==> config.mk <==
export PLATFORM = asap7
export DESIGN_NAME = dvp_rgb565_capture
export DESIGN_NICKNAME = d
export VERILOG_FILES = /design/src/rtl/dvp_rgb565_capture.sv
export SDC_FILE = /design/constraint.sdc
export NUM_CORES = 1
export LEC_CHECK = 0
export ABC_AREA = 0
export BUFFER_PORTS_ARGS = -buffer_cell BUFx2_ASAP7_75t_R
export CORE_ASPECT_RATIO = 0.8
export CORE_UTILIZATION = 50
export CORNER = TC
export CTS_CLUSTER_SIZE = 16
export DETAILED_ROUTE_END_ITERATION = 16
export MAX_ROUTING_LAYER = M5
export PLACE_DENSITY = 0.7
export SYNTH_ARGS = -nofsm -noshare
export SYNTH_HDL_FRONTEND = slang
export SYNTH_SLANG_ARGS = --single-unit
==> constraint.sdc <==
# times in ps, capacitances in fF
create_clock -name clk -period 410 [get_ports clk]
set_input_delay 20.5 -clock clk [delete_from_list [all_inputs] [get_ports clk]]
set_output_delay 20.5 -clock clk [all_outputs]
set_load 2 [all_outputs]
==> src/rtl/dvp_rgb565_capture.sv <==
// DVP camera capture: pairs sensor bytes into RGB565 words, gates output until the sensor settles, and measures line/frame geometry.
// Latency: two clocks from the low byte on cmos_data to data_en. No backpressure: the downstream FIFO must accept every data_en pulse.
module dvp_rgb565_capture #(
  parameter int SKIP_FRAMES = 10,
  parameter int H_ACTIVE    = 480,
  parameter int V_ACTIVE    = 272
) (
  input  logic        clk,
  input  logic        rst_n,
  input  logic        cmos_vsync,
  input  logic        cmos_href,
  input  logic [7:0]  cmos_data,
  output logic [15:0] data_out,
  output logic        data_en,
  output logic        frame_vs,
  output logic        frame_valid,
  output logic [11:0] line_pixels,
  output logic [11:0] frame_lines,
  output logic        size_err
);

  localparam int          FCW     = (SKIP_FRAMES < 1) ? 1 : $clog2(SKIP_FRAMES + 1);
  localparam logic [FCW-1:0] SKIP_L = FCW'(SKIP_FRAMES);
  localparam logic [11:0] H_L     = 12'(H_ACTIVE);
  localparam logic [11:0] V_L     = 12'(V_ACTIVE);
  localparam logic [11:0] CNT_MAX = 12'hFFF;

  logic           vs_q, href_q, vs_prev_q, href_prev_q, vs_dly_q;
  logic [7:0]     dat_q;
  logic           phase_q, phase_d;
  logic [7:0]     hi_q, hi_d;
  logic [15:0]    data_out_q, data_out_d;
  logic           data_en_q, data_en_d;
  logic [FCW-1:0] frame_cnt_q, frame_cnt_d;
  logic           frame_valid_q, frame_valid_d;
  logic [11:0]    pix_cnt_q, pix_cnt_d;
  logic [11:0]    line_cnt_q, line_cnt_d;
  logic           line_bad_q, line_bad_d;
  logic           abort_q, abort_d;
  logic [11:0]    line_pixels_q, line_pixels_d;
  logic [11:0]    frame_lines_q, frame_lines_d;
  logic           size_err_q, size_err_d;

  logic           vs_rise, href_fall, byte_vld, word_done;
  logic           line_close, line_abort;
  logic [11:0]    line_cnt_upd;
  logic           line_bad_upd;

  always_comb begin
    vs_rise    = vs_q & ~vs_prev_q;
    href_fall  = ~href_q & href_prev_q;
    byte_vld   = href_q & ~vs_q;
    word_done  = byte_vld & phase_q;
    line_abort = vs_rise & href_q;
    // An aborted line still ends with an href fall later; it must not be counted.
    line_close = href_fall & ~abort_q;

    phase_d    = byte_vld ? ~phase_q : 1'b0;
    hi_d       = (byte_vld & ~phase_q) ? dat_q : hi_q;
    data_en_d  = word_done & frame_valid_q;
    data_out_d = data_en_d ? {hi_q, dat_q} : data_out_q;

    frame_cnt_d = frame_cnt_q;
    if (vs_rise && (frame_cnt_q != SKIP_L)) begin
      frame_cnt_d = frame_cnt_q + FCW'(1);
    end
    frame_valid_d = (frame_cnt_d == SKIP_L);

    pix_cnt_d = pix_cnt_q;
    if (href_fall || line_abort) begin
      pix_cnt_d = '0;
    end else if (word_done && (pix_cnt_q != CNT_MAX)) begin
      pix_cnt_d = pix_cnt_q + 12'd1;
    end

    if (line_abort) begin
      abort_d = 1'b1;
    end else if (!href_q) begin
      abort_d = 1'b0;
    end else begin
      abort_d = abort_q;
    end

    line_pixels_d = line_close ? pix_cnt_q : line_pixels_q;
    line_cnt_upd  = line_cnt_q;
    if (line_close && (line_cnt_q != CNT_MAX)) begin
      line_cnt_upd = line_cnt_q + 12'd1;
    end
    line_bad_upd = line_bad_q | (line_close & (pix_cnt_q != H_L));

    // A line closing in the same cycle as vsync rises belongs to the frame being closed.
    frame_lines_d = frame_lines_q;
    size_err_d    = size_err_q;
    line_cnt_d    = line_cnt_upd;
    line_bad_d    = line_bad_upd;
    if (vs_rise) begin
      frame_lines_d = line_cnt_upd;
      size_err_d    = (line_cnt_upd != V_L) | line_bad_upd;
      line_cnt_d    = '0;
      line_bad_d    = 1'b0;
    end
  end

  always_ff @(posedge clk or negedge rst_n) begin
    if (!rst_n) begin
      vs_q          <= 1'b0;
      href_q        <= 1'b0;
      dat_q         <= '0;
      vs_prev_q     <= 1'b0;
      href_prev_q   <= 1'b0;
      vs_dly_q      <= 1'b0;
      phase_q       <= 1'b0;
      hi_q          <= '0;
      data_out_q    <= '0;
      data_en_q     <= 1'b0;
      frame_cnt_q   <= '0;
      frame_valid_q <= 1'b0;
      pix_cnt_q     <= '0;
      line_cnt_q    <= '0;
      line_bad_q    <= 1'b0;
      abort_q       <= 1'b0;
      line_pixels_q <= '0;
      frame_lines_q <= '0;
      size_err_q    <= 1'b0;
    end else begin
      vs_q          <= cmos_vsync;
      href_q        <= cmos_href;
      dat_q         <= cmos_data;
      vs_prev_q     <= vs_q;
      href_prev_q   <= href_q;
      vs_dly_q      <= vs_q;
      phase_q       <= phase_d;
      hi_q          <= hi_d;
      data_out_q    <= data_out_d;
      data_en_q     <= data_en_d;
      frame_cnt_q   <= frame_cnt_d;
      frame_valid_q <= frame_valid_d;
      pix_cnt_q     <= pix_cnt_d;
      line_cnt_q    <= line_cnt_d;
      line_bad_q    <= line_bad_d;
      abort_q       <= abort_d;
      line_pixels_q <= line_pixels_d;
      frame_lines_q <= frame_lines_d;
      size_err_q    <= size_err_d;
    end
  end

  assign data_out    = data_out_q;
  assign data_en     = data_en_q;
  assign frame_vs    = vs_dly_q;
  assign frame_valid = frame_valid_q;
  assign line_pixels = line_pixels_q;
  assign frame_lines = frame_lines_q;
  assign size_err    = size_err_q;

endmodule

==> out/results.ini, run 1 <==
[cells_and_area]
areaGrowthSynthToFinish_pct=22.7
finalInstanceArea_um2=75.3
n_antenna_cell=0
fin_nets=588
drive_gt1_share_pct=32.4
postLayoutCoreUtil_pct=62.9
final_cell_mix=DFFASRHQNx1, TIEHIx1, BUFx2
fill_cells=659

[sta]
tightest_slew_ps=269
fin_worst_skew_ps=4.57
setup_viol=0
drv_slew=0
relSlewSlack_pct=15.9
hold_viol=0
rsz0062_at_grt=no
finalCriticalPeriod_ps=355
post-route-period-util_pct=86.5
max_freq_ghz=2.82
setup_tns_ps=0

[route]
wl_m2_um=401
antenna_left=0
vias_per_cell=6.00
drc_errors=0
wl_m3_um=501
wl_per_cell_um=1.56
drt-initial-drc-count=130
dr.pass1.iters=3
vias=3917
drt_wl_total_um=1020
wl_m4_um=88

[yosys]
netlist_area_um2=61.4
synth-seq-area-share_pct=58.1
netlist.area_leader.share_pct=58.1
avgSynthCellArea_um2=0.156
synth_area_leader_cell=DFFASRHQNx1
postSynthCellCount=393
ys_ff_latch=94
yosysWarnings=1
synth.distinct_cells=26
synth_top_cells_by_area=DFFASRHQNx1, OA21x2, NAND2x1

[critical_path]
critPathTopFamily=simple AND/OR/NAND/NOR gates
critPathMaxStageDelay_ps=87
crit_fanout=7
path_cells=OR4x1, OR5x1, OR3x2, XNOR2x1, AND5x1, AOI22x1
end_kind=flop
critPathKind=reg2reg
slowest_stage=DFFASRHQNx1
cp_num_buf_inv=0
cp-start-kind=flop
crit_arrival_ps=401
required_ps=456

[placement]
place_area_um2=70.8
port_buffers=55
place_hpwl_um=711
gp_congestion=0.586

[status]
status=complete, no violations

[floorplan]
core-area_um2=120
start_util_pct=51.3
dieArea_um2=171
die_h_um=11.9
die_x_um=14.4
num_rows=36
io_pins=56

[clock_tree]
cts_buffers=9
cts_resized=0
cts.sinks=94
h-tree-depth=3
root_buffer=BUFx4
clkLatencyLatePin_ps=65
path_clk_slew_ps=27
tritoncts=built
cts.path.max_buffers=2

[grt]
grt_start_max_net_pins=83
grt_overflow=0
grt_pass1_wl_um=1700
grt_pass1_vias=3754
grt_usage_pct=10.0

[run]
maxCapViolCount=0

[power]
power.leakage_nw=51.5
total_power_uw=599
ir_worst_vdd_mv=2.83
power_density_nw_per_um2=7950

[min_path]
hp-class=in2async

==> what timing repair did <==
action | in CTS | in global routing
setup buffers | 0 | 0
hold endpoints to repair | 10 | 6
hold buffers | 30 | 4
==> worst reg2reg max path, stage delays in order, from the launching register on <==
cell         delay (ps)
DFFASRHQNx1          87
OR4x1                54
OR5x1                68
OR3x2                51
XNOR2x1              31
AND5x1               31
AOI22x1              14
==> power breakdown <==
group	leakage (nW)	switching [mW]	internal [mW]	total (mW)
Combinational	33.8	0.0797	0.0734	0.153
Sequential	15.0	0.0205	0.249	0.269
Clock	2.65	0.0902	0.0860	0.176
Total	51.5	0.190	0.408	0.599
==> synth_stat cells <==
master,n
OR5x1,4
NAND2x1,40
DFFASRHQNx1,94
XNOR2x2,4
OR4x1,8
AND4x1,4
OR2x2,6
OAI21x1,10
BUFx3,2
NOR3x1,1
AND3x1,12
XOR2x2,4
INVx1,60
TIEHIx1,1
AOI22x1,1
XNOR2x1,1
OA21x2,40
BUFx6f,1
OR3x1,16
AND5x1,3
AO21x1,16
BUFx2,11
AOI21x1,9
AND2x2,24
NOR2x1,20
OR3x2,1
==> logic make-up after synthesis <==
family          Yosys count  synth area share [%]
simple gates            139                  20.6
flops                    94                  58.1
compound gates           76                  12.8
buf+inv                  74                  6.11
xor+xnor                  9                  2.38
other cells               1                0.0713
==> metrics by stage <==
step,setup slack [ps],std cells,hold WS (ps)
finish,55.3,653,2.75
global route,49.9,653,0.0442
CTS,56.5,649,0.770
detailed placement,56.9,603,26.0
global placement,62.9,603,25.9
floorplan,74.5,486,-0.663
==> final cells by class <==
cell class | count | area (um^2) | share of cell area, %
sequential | 94 | 35.6 | 47.3
multi-input combinational | 224 | 21.9 | 29.1
timing repair buffer | 93 | 6.85 | 9.10
tie | 94 | 4.11 | 5.46
inverter | 60 | 2.62 | 3.49
tap | 72 | 2.10 | 2.79
clock buffer | 14 | 1.81 | 2.40
clock inverter | 2 | 0.219 | 0.291
==> registers in the layout, summed over array words and instances, names as in the netlist, 4 cells and up <==
name,count
line_pixels,12
frame_cnt_q,4
line_cnt_q,12
hi_q,8
data_out,16
pix_cnt_q,12
dat_q,8
frame_lines,12
==> worst paths after layout <==
path	end	slack, ps	cells after the start	from
worst min-delay path	data_out[4]	3	2	rst_n
min in group clk	dat_q[0]	3	4	cmos_data[0]
worst max-delay path	size_err	55	6	line_cnt_q[4]
worst min register to register	frame_lines[1]	55	1	frame_lines[1]
max in group asynchronous	line_cnt_q[8]	289	3	rst_n
worst max register to register	size_err	55	6	line_cnt_q[4]
==> metal layers <==
layer,vias to the layer above,part of all wire (%),GRT usage [%]
M1,1529,-,-
M2,2193,39,16.7
M3,163,49,15.5
M4,32,8.6,3.55
M5,0,2.8,1.95
M6,0,0,-
M7,-,0,-
Note: power is estimated with default switching activity, not from simulation.
==> run 2: changes to the inputs <==
--- a/config.mk
+++ b/config.mk
@@ -8,12 +8,11 @@
 export ABC_AREA = 0
 export BUFFER_PORTS_ARGS = -buffer_cell BUFx2_ASAP7_75t_R
 export CORE_ASPECT_RATIO = 0.8
-export CORE_UTILIZATION = 50
+export CORE_UTILIZATION = 35
 export CORNER = TC
-export CTS_CLUSTER_SIZE = 16
 export DETAILED_ROUTE_END_ITERATION = 16
 export MAX_ROUTING_LAYER = M5
-export PLACE_DENSITY = 0.7
+export PLACE_DENSITY = 0.52
 export SYNTH_ARGS = -nofsm -noshare
 export SYNTH_HDL_FRONTEND = slang
 export SYNTH_SLANG_ARGS = --single-unit
==> out/results.ini, run 2 (synthesized netlist as in run 1, its figures left out) <==
[critical_path]
endpoint=size_err
end_kind=flop
critPathKind=reg2reg
rr_startpoint=line_cnt_q[4]
crit_path_start=line_cnt_q[4]
reg2reg_to=size_err
reg2reg_depth=6
crit_fanout=7
rrSetupSlack_ps=57
crit_arrival_ps=403
cp-start-kind=flop
required_ps=461

[min_path]
hp-class=in2async

[cells_and_area]
finalInstanceArea_um2=76.2
drive_gt1_share_pct=33.3
final_cell_mix=BUFx2, DFFASRHQNx1, TIEHIx1
largest_reg_flops=16
final_common_cell=BUFx2
areaGrowthSynthToFinish_pct=24.3
n_antenna_cell=0
fin_nets=596
fill_cells=910

[floorplan]
die_x_um=16.8
start_util_pct=35.8
die_h_um=13.8
core-area_um2=171
num_rows=43
dieArea_um2=233
io_pins=56

[sta]
finalCriticalPeriod_ps=353
relSlewSlack_pct=35.1
setup_tns_ps=0
hold_viol=0
rsz0062_at_grt=no
post-route-period-util_pct=86.0
fin_worst_skew_ps=4.66
tightest_slew_ps=208
max_freq_ghz=2.84
setup_viol=0
drv_slew=0

[clock_tree]
cts.path.max_buffers=2
tritoncts=built
root_buffer=BUFx4
holdBufCountCts=39
cts.sinks=94
cts_buffers=9
h-tree-depth=3
path_clk_slew_ps=28
cts_setup_buffers=0
clkLatencyLatePin_ps=67
cts_resized=0

[power]
power.leakage_nw=52.0
power_density_nw_per_um2=7810
ir_worst_vdd_mv=2.34

[run]
maxCapViolCount=0

[grt]
grt_usage_pct=7.73
grt_pass1_wl_um=1790
grt_start_max_net_pins=63
grt_overflow=0
grt_pass1_vias=3754

[route]
drc_errors=0
drt-initial-drc-count=40
antenna_left=0
vias_per_cell=5.88
wl_per_cell_um=1.61
drt_wl_total_um=1090
dr.pass1.iters=4
vias=3971

[placement]
place_hpwl_um=734
gp_congestion=0.598
place_area_um2=71.2
port_buffers=55

[status]
status=complete, no violations

## run 2: critical path: stages (launching register included)
cell	delay [ps]
DFFASRHQNx1	88
OR4x1	53
OR5x1	68
OR3x2	51
XNOR2x1	31
AND5x1	31
AOI22x1	15
## run 2: worst min-delay path by stage
stage	start	endpoint	slack (ps)	cells after the start
global route	cmos_data[5]	dat_q[5]	11	5
floorplan	rst_n	abort_q	-0.7	0
CTS	rst_n	line_pixels[0]	0.2	2
finish	rst_n	line_pixels[4]	8	3
detailed placement	cmos_data[5]	dat_q[5]	26	1
global placement	cmos_data[4]	dat_q[4]	26	1
## run 2: cell type report
class	instances	area, um^2	share of cell area, %
Sequential cell	94	35.6	46.7
Multi-Input combinational cell	224	21.9	28.8
Timing Repair Buffer	101	7.49	9.83
Tie cell	94	4.11	5.39
Inverter	60	2.62	3.44
Tap cell	86	2.51	3.29
Clock buffer	12	1.50	1.97
Clock inverter	4	0.437	0.574
## run 2: power by group
group | total (mW) | switching (mW) | internal [mW] | leakage (nW)
Clock | 0.172 | 0.0974 | 0.0746 | 2.49
Sequential | 0.269 | 0.0199 | 0.249 | 15.0
Combinational | 0.155 | 0.0800 | 0.0745 | 34.5
Total | 0.595 | 0.197 | 0.398 | 52.0
## run 2: layer usage
layer	GRT usage, %	vias to the layer above	routed length [um]
M2	14.0	2236	469
M7	-	-	0
M3	10.9	146	508
M6	-	0	0
M5	1.68	0	28
M1	-	1546	-
M4	2.73	43	81
## run 2: per-stage QoR
| stage | total power [mW] | worst slack [ps] | hold slack, ps | util [%] | std cells |
|---|---|---|---|---|---|
| 6_report | 0.595 | 57.3 | 8.31 | 44.5 | 675 |
| 4_1_cts | 0.601 | 58.2 | 0.152 | 44.4 | 672 |
| 5_1_grt | 0.619 | 45.1 | 10.7 | 44.5 | 675 |
| 3_3_place_gp | 0.423 | 61.8 | 26.0 | 41.6 | 617 |
| 3_5_place_dp | 0.424 | 57.0 | 26.0 | 41.6 | 617 |
| 2_1_floorplan | 0.378 | 74.5 | -0.663 | - | 486 |
==> run 3: changes to the inputs <==
--- a/config.mk
+++ b/config.mk
@@ -7,7 +7,7 @@
 export LEC_CHECK = 0
 export ABC_AREA = 0
 export BUFFER_PORTS_ARGS = -buffer_cell BUFx2_ASAP7_75t_R
-export CORE_ASPECT_RATIO = 0.8
+export CORE_ASPECT_RATIO = 0.75
 export CORE_UTILIZATION = 35
 export CORNER = TC
 export DETAILED_ROUTE_END_ITERATION = 16
==> out/results.ini, run 3 (synthesized netlist as in run 1, its figures left out) <==
[status]
status=finished, violations left
violations=hold timing

[floorplan]
dieArea_um2=233
start_util_pct=35.5
num_rows=42
core-area_um2=173
die_x_um=17.3
die_h_um=13.5
io_pins=56

[critical_path]
rrSetupSlack_ps=56
crit_fanout=7
slowest_stage=DFFASRHQNx1
crit_arrival_ps=401
rr_startpoint=line_cnt_q[4]
critPathMaxStageDelay_ps=88
critPathKind=reg2reg
reg2reg_to=size_err
endpoint=size_err
critPathTopFamily=simple AND/OR/NAND/NOR gates
reg2reg_depth=6
worstSetupPathDepth=6
required_ps=457
cp_num_buf_inv=0
path_cells=OR4x1, OR5x1, OR3x2, XNOR2x1, AND5x1, AOI22x1
crit_path_start=line_cnt_q[4]
cp-start-kind=flop
end_kind=flop

[cells_and_area]
final_cell_mix=BUFx2, DFFASRHQNx1, TIEHIx1
areaGrowthSynthToFinish_pct=25.0
fin_cells=674
final_common_cell=BUFx2
register_area_um2=35.6
largest_reg_flops=16
drive_gt1_share_pct=33.4
n_antenna_cell=0
fill_cells=950
multi_input_area_um2=21.9
fin_nets=597

[clock_tree]
cts.sinks=94
cts.path.max_buffers=2
tritoncts=built
cts_setup_buffers=0
clkLatencyLatePin_ps=67
path_clk_slew_ps=31
cts_buffers=9
h-tree-depth=3
root_buffer=BUFx4

[power]
power.leakage_nw=51.7
p_switching_uw=201
seqPwrFrac_pct=46.1
ir_worst_vdd_mv=2.23
intPower_uw=381
share_comb_of_total_power_pct=26.6
power.share.switching_pct=34.5
power_density_nw_per_um2=7590
power.share.clock_pct=27.3

[placement]
port_buffers=55
place_hpwl_um=732
gp_congestion=0.593
dp.cells=615

[route]
vias_per_cell=5.86
drc_errors=0
drt-initial-drc-count=59
antenna_left=0
vias=3953
drt_wl_total_um=1090
dr.pass1.iters=3
wl_per_cell_um=1.62

[grt]
grt_pass1_wl_um=1790
grt_start_max_net_pins=55
grt_usage_pct=7.81
grt_overflow=0
grt_pass1_vias=3709

[sta]
setup_viol=0
finalCriticalPeriod_ps=354
hold_viol=5
tightest_slew_ps=241
post-route-period-util_pct=86.4
rsz0062_at_grt=no
setup_tns_ps=0
max_freq_ghz=2.82
holdWs_ps=-1.23
relSlewSlack_pct=24.6
drv_slew=0
fin_worst_skew_ps=4.71

[min_path]
hp-class=in2async

[run]
maxCapViolCount=0

[run 3: cell types whose count changed in the layout (fill, tap and decap cells not counted), sizes merged]
| cell | previous run | this run |
|---|---|---|
| INV | 64 | 63 |
| BUF | 113 | 112 |
| CKINVDC | 0 | 3 |
[run 3: worst min-delay path, stage by stage]
cell and delay [ps]:
BUFx2 13, BUFx2 16, BUFx3 19, BUFx6f 33
[run 3: worst min path at each step]
stage | startpoint | to | slack [ps] | cells past startpoint
2_1_floorplan | rst_n | abort_q | -0.7 | 0
3_5_place_dp | cmos_data[6] | dat_q[6] | 26 | 1
5_1_grt | rst_n | data_out[6] | 1 | 4
6_report | rst_n | hi_q[6] | -1 | 4
3_3_place_gp | cmos_data[2] | dat_q[2] | 26 | 1
4_1_cts | rst_n | data_out[14] | 2 | 4
[run 3: power by group through the flow]
stage / Combinational, mW / Sequential (mW) / Clock, mW
finish: 0.155 / 0.268 / 0.159
floorplan: 0.106 / 0.272 / 0
global route: 0.165 / 0.271 / 0.172
detailed placement: 0.149 / 0.276 / 0
global placement: 0.148 / 0.275 / 0
CTS: 0.157 / 0.269 / 0.164
[run 3: cell type report]
class                           count  area share (%)
Multi-Input combinational cell    224            28.6
Inverter                           60            3.42
Tie cell                           94            5.36
Clock buffer                       10            1.43
Sequential cell                    94            46.5
Clock inverter                      6            1.64
Timing Repair Buffer              102            9.87
Tap cell                           84            3.20
[run 3: what timing repair did]
action	4_1_cts	5_1_grt
endpoints found under the hold margin	64	0
gates resized for setup	0	0
hold buffers	43	0
[run 3: routing by layer]
metal	vias up	global-route usage (%)	wire, um
M2	2225	14.2	494
M4	38	2.45	71
M1	1548	-	-
M7	-	-	0
M3	142	11.0	491
M6	0	-	0
M5	0	2.04	36
[run 3: stage by stage]
stage | hold slack, ps | setup slack (ps) | util, % | area, um^2 | power [mW]
2_1_floorplan | -0.663 | 74.5 | - | 65.4 | 0.378
3_3_place_gp | 25.9 | 61.9 | 41.2 | 71.2 | 0.423
3_5_place_dp | 26.0 | 59.0 | 41.2 | 71.2 | 0.425
4_1_cts | 1.98 | 57.2 | 44.4 | 76.7 | 0.590
5_1_grt | 1.35 | 46.9 | 44.4 | 76.7 | 0.608
6_report | -1.23 | 55.8 | 44.4 | 76.7 | 0.582
